[config.mk]
export PLATFORM = ihp-sg13g2
export DESIGN_NAME = async_fifo_wr_status_flat
export DESIGN_NICKNAME = d
export VERILOG_FILES = /design/src/rtl/async_fifo_wr_status_if.sv /design/src/rtl/async_fifo_wr_status.sv /design/src/flat_wrapper.sv
export SDC_FILE = /design/constraint.sdc
export NUM_CORES = 1
export LEC_CHECK = 0
export BUFFER_PORTS_ARGS = -buffer_cell sg13g2_buf_2
export CAP_MARGIN = 20
export CELL_PAD_IN_SITES_DETAIL_PLACEMENT = 1
export CELL_PAD_IN_SITES_GLOBAL_PLACEMENT = 1
export CORE_AREA = 20 20 87 90
export DETAILED_ROUTE_END_ITERATION = 16
export DIE_AREA = 0 0 107 110
export GPL_ROUTABILITY_DRIVEN = 0
export PLACE_DENSITY = 0.61
export REMOVE_ABC_BUFFERS = 1
export SLEW_MARGIN = 10
export SYNTH_ARGS = -nofsm -noshare
export SYNTH_HDL_FRONTEND = slang
export SYNTH_SLANG_ARGS = --single-unit
[constraint.sdc]
create_clock -name clk -period 2.8 [get_ports clk]
set_input_delay 0.14 -clock clk [delete_from_list [all_inputs] [get_ports clk]]
set_output_delay 0.14 -clock clk [all_outputs]
set_load 0.03 [all_outputs]
[src/rtl/async_fifo_wr_status_if.sv]
// Write-side status bundle of an async FIFO: pointers and request in,
// full, accept, level and error flags out.
interface async_fifo_wr_status_if #(
  parameter int unsigned COUNTER_BITS = 4
);

  logic [COUNTER_BITS-1:0] rd_gcode_ptr_async;
  logic [COUNTER_BITS-1:0] wr_gcode_ptr;
  logic                    wr_req;
  logic                    wr_incr;
  logic                    wr_full;
  logic                    wr_almost_full;
  logic [COUNTER_BITS-1:0] wr_level;
  logic                    wr_overflow;

  // Status block side
  modport slave (
    input  rd_gcode_ptr_async,
    input  wr_gcode_ptr,
    input  wr_req,
    output wr_incr,
    output wr_full,
    output wr_almost_full,
    output wr_level,
    output wr_overflow
  );

  // Producer / pointer-counter side
  modport master (
    output rd_gcode_ptr_async,
    output wr_gcode_ptr,
    output wr_req,
    input  wr_incr,
    input  wr_full,
    input  wr_almost_full,
    input  wr_level,
    input  wr_overflow
  );

endinterface

[src/rtl/async_fifo_wr_status.sv]
// Write-domain status for an async FIFO: synchronizes the read gray pointer,
// derives full/accept combinationally and level/almost-full/overflow registered.
module async_fifo_wr_status #(
  parameter int unsigned COUNTER_BITS = 4,
  parameter int unsigned SYNC_STAGES  = 2,
  parameter int unsigned AFULL_THRESH = 6
) (
  input  logic                  clk,
  input  logic                  reset,
  async_fifo_wr_status_if.slave bus
);

  localparam int unsigned DEPTH = 1 << (COUNTER_BITS - 1);
  localparam int unsigned MSB   = COUNTER_BITS - 1;
  // Inverting the two MSBs of a gray pointer yields the pointer one full lap ahead
  localparam logic [COUNTER_BITS-1:0] FULL_MASK = {2'b11, {(COUNTER_BITS-2){1'b0}}};

  if (SYNC_STAGES < 2) begin : g_chk_sync
    $error("async_fifo_wr_status: SYNC_STAGES must be at least 2");
  end
  if (COUNTER_BITS < 3) begin : g_chk_bits
    $error("async_fifo_wr_status: COUNTER_BITS must be at least 3");
  end
  if ((AFULL_THRESH < 1) || (AFULL_THRESH > DEPTH)) begin : g_chk_afull
    $error("async_fifo_wr_status: AFULL_THRESH must be within 1..DEPTH");
  end

  function automatic logic [COUNTER_BITS-1:0] gray2bin(input logic [COUNTER_BITS-1:0] g);
    logic [COUNTER_BITS-1:0] b;
    b[MSB] = g[MSB];
    for (int i = int'(MSB) - 1; i >= 0; i--) begin
      b[i] = b[i+1] ^ g[i];
    end
    return b;
  endfunction

  logic [SYNC_STAGES-1:0][COUNTER_BITS-1:0] r_rd_sync;
  logic [COUNTER_BITS-1:0]                  r_level;
  logic                                     r_almost_full;
  logic                                     r_overflow;

  logic [COUNTER_BITS-1:0] w_rd_sync;
  logic [COUNTER_BITS-1:0] w_rd_bin;
  logic [COUNTER_BITS-1:0] w_wr_bin;
  logic [COUNTER_BITS-1:0] w_occupancy;
  logic                    w_full;
  logic                    w_incr;

  // Only entry point for the foreign-domain read pointer
  always_ff @(posedge clk or posedge reset) begin
    if (reset) begin
      r_rd_sync <= '0;
    end else begin
      r_rd_sync <= {r_rd_sync[SYNC_STAGES-2:0], bus.rd_gcode_ptr_async};
    end
  end

  assign w_rd_sync   = r_rd_sync[SYNC_STAGES-1];
  assign w_rd_bin    = gray2bin(w_rd_sync);
  assign w_wr_bin    = gray2bin(bus.wr_gcode_ptr);
  assign w_occupancy = w_wr_bin - w_rd_bin;

  // Lagging synchronized read pointer can only make full pessimistic
  assign w_full = (bus.wr_gcode_ptr == (w_rd_sync ^ FULL_MASK));
  assign w_incr = bus.wr_req & ~w_full;

  always_ff @(posedge clk or posedge reset) begin
    if (reset) begin
      r_level       <= '0;
      r_almost_full <= 1'b0;
      r_overflow    <= 1'b0;
    end else begin
      r_level       <= w_occupancy;
      r_almost_full <= (w_occupancy >= COUNTER_BITS'(AFULL_THRESH));
      if (bus.wr_req && w_full) begin
        r_overflow <= 1'b1;
      end
    end
  end

  assign bus.wr_full        = w_full;
  assign bus.wr_incr        = w_incr;
  assign bus.wr_level       = r_level;
  assign bus.wr_almost_full = r_almost_full;
  assign bus.wr_overflow    = r_overflow;

endmodule

[src/flat_wrapper.sv]
// flat-port wrapper written by rule: the top's interface ports become plain ports
module async_fifo_wr_status_flat 
#(
  parameter int unsigned COUNTER_BITS = 4,
  parameter int unsigned SYNC_STAGES  = 2,
  parameter int unsigned AFULL_THRESH = 6
)
  (clk, reset, bus_rd_gcode_ptr_async, bus_wr_gcode_ptr, bus_wr_req, bus_wr_incr, bus_wr_full, bus_wr_almost_full, bus_wr_level, bus_wr_overflow);
  async_fifo_wr_status_if #(.COUNTER_BITS(COUNTER_BITS)) bus_i ();
  input  logic clk;
  input  logic reset;
  input wire logic [$bits(bus_i.rd_gcode_ptr_async)-1:0] bus_rd_gcode_ptr_async;
  input wire logic [$bits(bus_i.wr_gcode_ptr)-1:0] bus_wr_gcode_ptr;
  input wire logic [$bits(bus_i.wr_req)-1:0] bus_wr_req;
  output wire logic [$bits(bus_i.wr_incr)-1:0] bus_wr_incr;
  output wire logic [$bits(bus_i.wr_full)-1:0] bus_wr_full;
  output wire logic [$bits(bus_i.wr_almost_full)-1:0] bus_wr_almost_full;
  output wire logic [$bits(bus_i.wr_level)-1:0] bus_wr_level;
  output wire logic [$bits(bus_i.wr_overflow)-1:0] bus_wr_overflow;
  assign bus_i.rd_gcode_ptr_async = bus_rd_gcode_ptr_async;
  assign bus_i.wr_gcode_ptr = bus_wr_gcode_ptr;
  assign bus_i.wr_req = bus_wr_req;
  assign bus_wr_incr = bus_i.wr_incr;
  assign bus_wr_full = bus_i.wr_full;
  assign bus_wr_almost_full = bus_i.wr_almost_full;
  assign bus_wr_level = bus_i.wr_level;
  assign bus_wr_overflow = bus_i.wr_overflow;
  async_fifo_wr_status #(.COUNTER_BITS(COUNTER_BITS), .SYNC_STAGES(SYNC_STAGES), .AFULL_THRESH(AFULL_THRESH)) u_core (.clk(clk), .reset(reset), .bus(bus_i));
endmodule
==> results of run 1 <==
==> layout make-up <==
class / count / area [um^2]
multi-input combinational: 62 / 733
inverter: 6 / 32.7
sequential: 14 / 686
timing repair buffer: 20 / 178
fill: 310 / 2630
clock buffer: 3 / 27.2
==> per-stage QoR <==
step	total power (W)	instance area, um^2	std cells
after CTS	0.000479	1660	105
after global routing	0.000494	1660	105
after global placement	0.000422	1630	102
after detailed placement	0.000423	1630	102
final	0.000474	1660	105
after floorplan	0.000385	1450	82
==> report_power, final <==
| group | internal, W | total [W] | switching [W] |
|---|---|---|---|
| Combinational | 0.0000477 | 0.000111 | 0.0000634 |
| Clock | 0.0000215 | 0.0000578 | 0.0000362 |
| Sequential | 0.000298 | 0.000305 | 0.00000684 |
| Total | 0.000367 | 0.000474 | 0.000106 |
==> final timing paths <==
check | slack (ps) | depth (start not counted) | start | end
max in group asynchronous | 2220 | 3 | reset | u_core.w_rd_sync[0]
min in group asynchronous | 290 | 2 | reset | u_core.r_rd_sync[0]
min reg2reg | 200 | 0 | u_core.r_rd_sync[1] | u_core.w_rd_sync[1]
max | 1440 | 6 | u_core.w_rd_sync[3] | bus_wr_incr
max reg2reg | 1550 | 5 | u_core.w_rd_sync[2] | u_core.bus.wr_almost_full
min | 50 | 1 | bus_rd_gcode_ptr_async[0] | u_core.r_rd_sync[0]
==> flip-flops by register name, summed over array words and instances (netlist names) <==
register,cells
u_core.bus.wr_level,4
u_core.w_rd_sync,4
u_core.bus.wr_overflow,1
u_core.bus.wr_almost_full,1
u_core.r_rd_sync,4
==> metal layers <==
| layer | vias up | track usage (%) | wire length, um | share of wire [%] |
|---|---|---|---|---|
| Metal4 | 0 | 0 | 17 | 0.67 |
| Metal1 | 351 | - | - | - |
| Metal2 | 293 | 7.78 | 1420 | 57 |
| Metal5 | - | 0 | 0 | 0 |
| Metal3 | 6 | 5.03 | 1080 | 43 |
==> logic make-up after synthesis <==
| logic type | count (synthesis) | synth area share, % |
|---|---|---|
| muxes | 4 | 6.12 |
| xor gates and xnor gates | 13 | 12.5 |
| buffers and inverters | 9 | 6.24 |
| and+or+nand+nor | 33 | 20.3 |
| AOI/OAI and AO/OA | 12 | 9.59 |
| DFF | 14 | 45.3 |
==> placed cells by master (no fill, tap or decap), types with 2 or more instances in the layout <==
cell type   n
a21o_1      4
a21oi_1     2
a221oi_1    3
a22oi_1     3
buf_1       2
buf_2      21
dfrbpq_1   14
inv_1       6
mux2_1      3
nand2_1    10
nand4_1     5
nor2_1      3
nor2b_1     4
nor3_1      2
xnor2_1    11
xor2_1      2
==> metrics.md, run 1 <==
| Metric | Value |
|---|---|
| Outcome | finished clean |
| Worst hold path class | in -> reg |
| Final Critical Period | 1360 ps |
| WHS | 48.9 ps |
| RSZ-0062 raised after global routing | no |
| DR pass1 iterations | 4 |
| Antenna viol nets, final | 0 |
| Initial cell density of the core | 35.3% |
| Global-route wire length before repair | 4160 um |
| Worst skew pair latency | 170 ps |
| Final setup fails | 0 |
| Synth Flop Type | dfrbpq_1 |
| Slew Viols, Final | 0 |
| Die Span Y | 110 um |
| Die W | 107 um |
| Fin. Hold Viols | 0 |
| H-Tree Depth | 1 |
| WL/cell | 24.0 um |
| Maximum clock frequency | 735 MHz |
| Leading area contributor after synthesis | dfrbpq_1 |
| Critical path arrival | 1220 ps |
| Share of layout cells above drive strength 1 | 23.8% |
| Maximum number of pins on one net before global-route repair | 9 |
| Crit. End Element | output port |
| Largest delay share family, worst path | simple AND/OR/NAND/NOR gates |
| Layout area overhead | 9.47% |
| Drt drc | 0 |
| Slowest cell on the critical path | dfrbpq_1 |
| # hold bufs at CTS | 0 |
| Worst Path Required | 2660 ps |
| Sequential share of the synthesized area | 45.3% |
| DR iter-0 viols | 44 |
| CP cell instances | nor2b_1, or2_1, nand2_1, nor3_1, nor2b_1, buf_2 |
| Detailed placer's ending HPWL | 2070 um |
| CP max stage delay | 260 ps |
| Vias in the first global route | 684 |
| Critical Path Fanout Max | 6 |
| Top post-synthesis cells by count | dfrbpq_1, xnor2_1, nand2_1, inv_1, nand4_1 |
| Dominant cells by area after synthesis | dfrbpq_1, xnor2_1, nand2_1 |
| Vias/cell | 6.19 |
| Clk sinks | 14 |
| Pwr dens | 286 nW/um^2 |
| Top cell by count, worst path | nor2b_1 |
| FP Rows | 17 |
| Via count | 650 |
| Resized cells post-CTS | 0 |
| Most common cell in the netlist | dfrbpq_1 |
| Total gr overflow | 0 |
| Setup Skew | 5.44 ps |
| IO Count | 19 |
| Synth cell types | 27 |
| Leak | 161 nW |
| Port Buffers | 18 |
| Max VDD drop | 1920 uV |
| Crit Path Class | reg -> out |
| Cells after Synth | 85 |
| Core Region | 4290 um^2 |
| Worst slew pin tran | 244 ps |
| Max cap viols | 0 |
| Post-Syn Area per Cell | 17.8 um^2 |
| Synth warnings | 1 |
| Crit start category | flop |
| Mapped Area | 1510 um^2 |
| Max-fanout violation count | 0 |
| Util after Layout | 38.6% |
| Final worst slack | 1440 ps |
| DP Worst Slack | 1520 ps |
| Tcrit/Tclk final | 48.6% |
| Antenna violations before repair | 0 |
| Setup bufs post-CTS | 0 |
| CTS Buf Count | 3 |
| Tapcell Cnt | 0 |
| Fin nets | 118 |
| CTS tree | built |
| Max clock buf depth | 2 |
| Yosys top cell area share | 45.3% |
| Inserted Diodes | 0 |
| Slew margin rel. | 90.3% |
| Buf+Inv Stages, Crit Path | 1 |
| Total track usage | 3.14% |
| Root Buffer | buf_2 |
| Clock transition at path regs | 70 ps |
| Seq cells post-synth | 14 |
| Wirelength, routed | 2520 um |
| Final setup TNS | 0 ps |
| DIE AREA | 11,800 um^2 |
No activity file was read; power rests on OpenSTA's default activity.
==> inputs of run 2 (changes only) <==
--- a/config.mk
+++ b/config.mk
@@ -5,15 +5,16 @@
 export SDC_FILE = /design/constraint.sdc
 export NUM_CORES = 1
 export LEC_CHECK = 0
+export ABC_AREA = 1
 export BUFFER_PORTS_ARGS = -buffer_cell sg13g2_buf_2
 export CAP_MARGIN = 20
 export CELL_PAD_IN_SITES_DETAIL_PLACEMENT = 1
 export CELL_PAD_IN_SITES_GLOBAL_PLACEMENT = 1
-export CORE_AREA = 20 20 87 90
+export CORE_AREA = 20 20 83 86
 export DETAILED_ROUTE_END_ITERATION = 16
-export DIE_AREA = 0 0 107 110
+export DIE_AREA = 0 0 103 106
 export GPL_ROUTABILITY_DRIVEN = 0
-export PLACE_DENSITY = 0.61
+export PLACE_DENSITY = 0.58
 export REMOVE_ABC_BUFFERS = 1
 export SLEW_MARGIN = 10
 export SYNTH_ARGS = -nofsm -noshare
==> constraint.sdc (replaced) <==
create_clock -name clk -period 1.4 [get_ports clk]
set_input_delay 0.07 -clock clk [delete_from_list [all_inputs] [get_ports clk]]
set_output_delay 0.07 -clock clk [all_outputs]
set_load 0.03 [all_outputs]
==> metrics.md, run 2 <==
| Metric | Value |
|---|---|
| Outcome | finished clean |
| Most frequent cells in the layout | buf_2, dfrbpq_1, nand2_2, inv_1, nand3_1 |
| Synth Flop Type | dfrbpq_1 |
| Mapped Area | 1190 um^2 (-21%) |
| DR pass1 iterations | 2 (-2) |
| Final setup TNS | 0 ps (unchanged) |
| DP Worst Slack | 284 ps (-1240 ps) |
| Via count | 434 (-33%) |
| Resized cells post-CTS | 0 (unchanged) |
| Slew margin rel. | 87.7% (-2.6 points) |
| Tapcell Cnt | 0 (unchanged) |
| Most common cell in the netlist | dfrbpq_1 |
| Util after Layout | 38.6% (about the same) |
| Pwr dens | 639 nW/um^2 (+120%) |
| Crit start category | flop |
| Clock transition at path regs | 70 ps (about the same) |
| Max cap viols | 0 (unchanged) |
| Vias in the first global route | 479 (-30%) |
| CP max stage delay | 260 ps (about the same) |
| Inserted Diodes | 0 (unchanged) |
| Seq cells post-synth | 14 (unchanged) |
| DR iter-0 viols | 7 (-84%) |
| Critical path arrival | 1070 ps (-150 ps) |
| FP Rows | 16 (-1) |
| Setup bufs post-CTS | 0 (unchanged) |
| Worst hold path class | in -> reg |
| Maximum number of pins on one net before global-route repair | 9 (unchanged) |
| Top post-synthesis cells by count | dfrbpq_1, nand2_2, inv_1, nand3_1, nand2_1 |
| Critical Path Fanout Max | 3 (-3) |
| Leak | 144 nW (-11%) |
| # hold bufs at CTS | 4 (+4) |
| Crit. End Element | output port |
| Drt drc | 0 (unchanged) |
| Wirelength, routed | 1970 um (-22%) |
| Crit Path Class | reg -> out |
| CTS Buf Count | 3 (unchanged) |
| Tcrit/Tclk final | 81.5% |
| Fin. Hold Viols | 0 (unchanged) |
| Die Span Y | 106 um (-3.6%) |
| Die W | 103 um (-3.7%) |
| Port Buffers | 18 (unchanged) |
| Antenna viol nets, final | 0 (unchanged) |
| Antenna violations before repair | 0 (unchanged) |
| DIE AREA | 10,900 um^2 (-7.2%) |
| Global-route wire length before repair | 3100 um (-25%) |
| Worst Path Required | 1330 ps (-1330 ps) |
| Slowest cell on the critical path | nor4_1 |
| Maximum clock frequency | 876 MHz |
| Detailed placer's ending HPWL | 1660 um (-20%) |
| Fin nets | 106 (-10%) |
| WHS | 99.0 ps (+50.1 ps) |
| Buf+Inv Stages, Crit Path | 2 (+1) |
| Synth cell types | 12 (-56%) |
| Largest delay share family, worst path | simple AND/OR/NAND/NOR gates |
| Total gr overflow | 0 (unchanged) |
| Dominant cells by area after synthesis | dfrbpq_1, nand2_2, nand3_1 |
| IO Count | 19 (unchanged) |
| Vias/cell | 4.67 (-25%) |
| Total track usage | 2.74% (-0.40 points) |
| Synth warnings | 1 (unchanged) |
| Initial cell density of the core | 31.6% (-3.7 points) |
| CTS tree | built |
| Worst slew pin tran | 308 ps (+64.2 ps) |
| Post-placement cell count | 86 (-16%) |
| WL/cell | 21.2 um (-12%) |
| Worst skew pair latency | 170 ps (about the same) |
| Setup Skew | 0.752 ps (-4.69 ps) |
| Yosys top cell area share | 57.4% (+12 points) |
| Root Buffer | buf_2 |
| Cells after Synth | 67 (-21%) |
| Commonest non-fill, non-tap cell in the layout | buf_2 |
| Slew Viols, Final | 0 (unchanged) |
| Max VDD drop | 4870 uV (+150%) |
| Final setup fails | 0 (unchanged) |
| Sequential share of the synthesized area | 57.4% (+12 points) |
| Layout area overhead | 22.0% |
| RSZ-0062 raised after global routing | no |
| H-Tree Depth | 1 (unchanged) |
| Max-fanout violation count | 0 (unchanged) |
| Final Critical Period | 1140 ps |
| Share of layout cells above drive strength 1 | 35.5% (+12 points) |
| Core Region | 3770 um^2 (-12%) |
| Final worst slack | 259 ps (-1180 ps) |
| Clk sinks | 14 (unchanged) |
| Post-Syn Area per Cell | 17.8 um^2 (about the same) |
| CP cell instances | xor2_1, inv_1, nor4_1, nor2b_1, buf_2 |
| Max clock buf depth | 2 (unchanged) |
| Fin cells | 93 (-11%) |
| Leading area contributor after synthesis | dfrbpq_1 |
-- run 2: changes by cell type in the layout (fill, tap and decap cells not counted), sizes merged, moves of 4 or more --
cell	before	now
nand4	5	0
dlygate4sd3	0	4
nand2	10	19
nand3	1	8
inv	6	10
xnor2	11	5
-- run 2: metrics by stage --
stage                     total power, W  cell area [um^2]
after CTS                       0.000944              1460
final                           0.000931              1460
after detailed placement        0.000824              1360
after floorplan                 0.000753              1190
after global routing            0.000971              1460
after global placement          0.000821              1360
-- run 2: cells by family after synthesis --
kind of cell	Yosys count	synth area share [%]
and+or+nand+nor	33	26.0
DFF	14	57.4
buffers and inverters	10	4.56
xor gates and xnor gates	9	10.9
AOI/OAI and AO/OA	1	1.06
-- run 2: path summary, 6_finish.rpt --
kind                                startpoint                         to  slack, ps  cells after the start
max in group asynchronous                reset     u_core.bus.wr_level[2]        860                      3
hold / removal                      bus_wr_req     u_core.bus.wr_overflow        100                      2
setup reg to reg           u_core.w_rd_sync[2]  u_core.bus.wr_almost_full        280                     13
setup / recovery           u_core.w_rd_sync[3]                bus_wr_incr        260                      5
min in group asynchronous                reset        u_core.r_rd_sync[2]        270                      2
hold reg to reg            u_core.r_rd_sync[3]        u_core.w_rd_sync[3]        200                      0
-- run 2: area by class of cell --
class	instances	area (um^2)
Clock buffer	3	27.2
Multi-Input combinational cell	43	454
Sequential cell	14	686
Timing Repair Buffer	23	236
Inverter	10	54.4
Fill cell	275	2320
-- run 2: layer usage --
layer | wire, um | GRT usage [%] | vias up
Metal1 | - | - | 270
Metal2 | 1180 | 7.22 | 164
Metal3 | 791 | 4.18 | 0
Metal4 | 0 | 0 | 0
Metal5 | 0 | 0 | -
-- run 2: power breakdown --
part           switching (W)  total (W)  internal (W)
registers          0.0000117   0.000610      0.000599
logic               0.000122   0.000205     0.0000829
clock network      0.0000720   0.000115     0.0000431
==> inputs of run 3 (changes only) <==
==> constraint.sdc (replaced) <==
create_clock -name clk -period 1.1 [get_ports clk]
set_input_delay 0.055 -clock clk [delete_from_list [all_inputs] [get_ports clk]]
set_output_delay 0.055 -clock clk [all_outputs]
set_load 0.03 [all_outputs]
==> metrics.md, run 3 (synthesis gave the netlist of run 2 again) <==
| Metric | Value |
|---|---|
| Outcome | finished clean |
| Root Buffer | buf_2 |
| Flop pwr share | 64.9% (-0.7 points) |
| Die Span Y | 106 um (unchanged) |
| Die W | 103 um (unchanged) |
| Switching power | 0.000266 W (+29%) |
| Total track usage | 2.61% (-0.13 points) |
| Vias in the first global route | 504 (+5.2%) |
| Leak | 140 nW (-2.7%) |
| Worst Path Required | 1150 ps (-180 ps) |
| Share of layout cells above drive strength 1 | 41.4% (+5.9 points) |
| WL/cell | 19.5 um (-8.2%) |
| Final setup fails | 0 (unchanged) |
| Tapcell Cnt | 0 (unchanged) |
| Vias/cell | 4.55 (-2.6%) |
| Critical path arrival | 1120 ps (+50 ps) |
| Most frequent cells in the layout | buf_2, nand2_2, dfrbpq_1, inv_1, nand3_1 |
| CTS Buf Count | 3 (unchanged) |
| DR iter-0 viols | 14 (+7) |
| DP Worst Slack | 18.2 ps (-266 ps) |
| Fin. Hold Viols | 0 (unchanged) |
| Slew margin rel. | 92.0% (+4.3 points) |
| Maximum clock frequency | 943 MHz |
| Multi-input combinational cell area | 472 um^2 (+4.0%) |
| Comb pwr share | 22.9% (+0.8 points) |
| Clock power frac | 12.2% (-0.2 points) |
| Dpl cell area | 1380 um^2 (+1.2%) |
| FP Rows | 16 (unchanged) |
| Final worst slack | 39.3 ps (-219 ps) |
| Max-fanout violation count | 0 (unchanged) |
| Pwr dens | 784 nW/um^2 (+23%) |
| Worst skew pair latency | 170 ps (about the same) |
| Inserted Diodes | 0 (unchanged) |
| Final Critical Period | 1060 ps |
| Metal4 usage | 0% (unchanged) |
| Detailed placer's ending HPWL | 1580 um (-4.7%) |
| Max VDD drop | 5550 uV (+14%) |
| Drt drc | 0 (unchanged) |
| Core Region | 3770 um^2 (unchanged) |
| IO Count | 19 (unchanged) |
| Global Route Metal2 Usage | 6.67% (-0.55 points) |
| WHS | 78.1 ps (-20.9 ps) |
| # fillers | 275 (unchanged) |
| Setup Skew | 1.45 ps (+0.700 ps) |
| Initial cell density of the core | 31.6% (unchanged) |
| Metal3 Use GR | 4.15% (-0.033 points) |
| Via count | 450 (+3.7%) |
| RSZ-0062 raised after global routing | yes |
| Port Buffers | 18 (unchanged) |
| Total gr overflow | 0 (unchanged) |
| Crit start category | flop |
| Register area | 689 um^2 (+0.53%) |
| Fin area | 1530 um^2 (+4.9%) |
| Max clock buf depth | 2 (unchanged) |
| Global-route wire length before repair | 3050 um (-1.6%) |
| Commonest non-fill, non-tap cell in the layout | buf_2 |
| Layout area overhead | 28.0% |
| Switching portion of total power | 22.2% (+0.098 points) |
| Fin nets | 112 (+5.7%) |
| Worst hold path class | in -> reg |
| H-Tree Depth | 1 (unchanged) |
| Crit. End Element | flop |
| Crit Path Class | reg -> reg |
| DIE AREA | 10,900 um^2 (unchanged) |
| Slew Viols, Final | 0 (unchanged) |
| Maximum number of pins on one net before global-route repair | 9 (unchanged) |
| CTS tree | built |
| Critical Path Fanout Max | 4 (+1) |
| Tcrit/Tclk final | 96.4% |
| Total chip power | 0.00120 W (+29%) |
| DR pass1 iterations | 2 (unchanged) |
| Final setup TNS | 0 ps (unchanged) |
| Wirelength, routed | 1930 um (-2.2%) |
| Antenna violations before repair | 0 (unchanged) |
| Antenna viol nets, final | 0 (unchanged) |
| Pint | 0.000931 W (+28%) |
| Worst slew pin tran | 201 ps (-108 ps) |
| Clk sinks | 14 (unchanged) |
| Max cap viols | 0 (unchanged) |
| Clock transition at path regs | 70 ps (about the same) |
| GR peak layer | Metal2 |
## run 3: cell count changes in the layout (fill, tap and decap cells not counted), sizes merged
cell / change
buf: +6
## run 3: layout make-up
cell class	count	share of cell area, %
repair buffers	29	18.4
clock buffers	3	1.78
inverters	10	3.80
flip-flops and latches	14	45.1
multi-input cells	43	30.9
## run 3: routing by layer
layer / part of all wire (%) / routed length [um]
Metal2: 60 / 1150
Metal3: 40 / 776
Metal4: 0 / 0
Metal5: 0 / 0
## run 3: power groups by stage
stage	Clock [W]	Combinational [W]	Sequential, W
final	0.000146	0.000274	0.000777
after global routing	0.000172	0.000299	0.000779
after CTS	0.000160	0.000272	0.000775
after detailed placement	0	0.000262	0.000787
after global placement	0	0.000259	0.000788
after floorplan	0	0.000112	0.000847
## run 3: worst paths after layout
check                               startpoint                     end  slack, ps  depth (start not counted)
setup / recovery           u_core.w_rd_sync[2]  u_core.bus.wr_level[3]         40                         12
hold / removal                      bus_wr_req  u_core.bus.wr_overflow         80                          2
setup reg to reg           u_core.w_rd_sync[2]  u_core.bus.wr_level[3]         40                         12
hold reg to reg            u_core.r_rd_sync[1]     u_core.w_rd_sync[1]        200                          0
max in group asynchronous                reset  u_core.bus.wr_level[0]        660                          3
min in group asynchronous                reset     u_core.w_rd_sync[2]        250                          2
## run 3: stage by stage
step                      cells  utilization [%]
after floorplan              67                -
after detailed placement     88             36.6
after global placement       88             36.6
after global routing         99             40.5
after CTS                    95             39.3
final                        99             40.5
## run 3: repair_timing
item | 4_1_cts | 5_1_grt
endpoints found under the setup margin | 2 | 5
endpoints found under the hold margin | 4 | 0
setup buffers | 0 | 4
pin swaps | 0 | 4
gates resized for setup | 1 | 6
hold buffers | 4 | 0
## run 3: worst max-delay path: stages (launching register included)
cell      delay, ps
dfrbpq_2        210
inv_1            40
nand2_2          40
nand3_1         110
nand2_2          60
nand2b_1         70
nand2_2          40
nand2_2          60
nand2_2          40
nand2_2          50
nand2_2          50
nand3_1         100
nand2_1          60
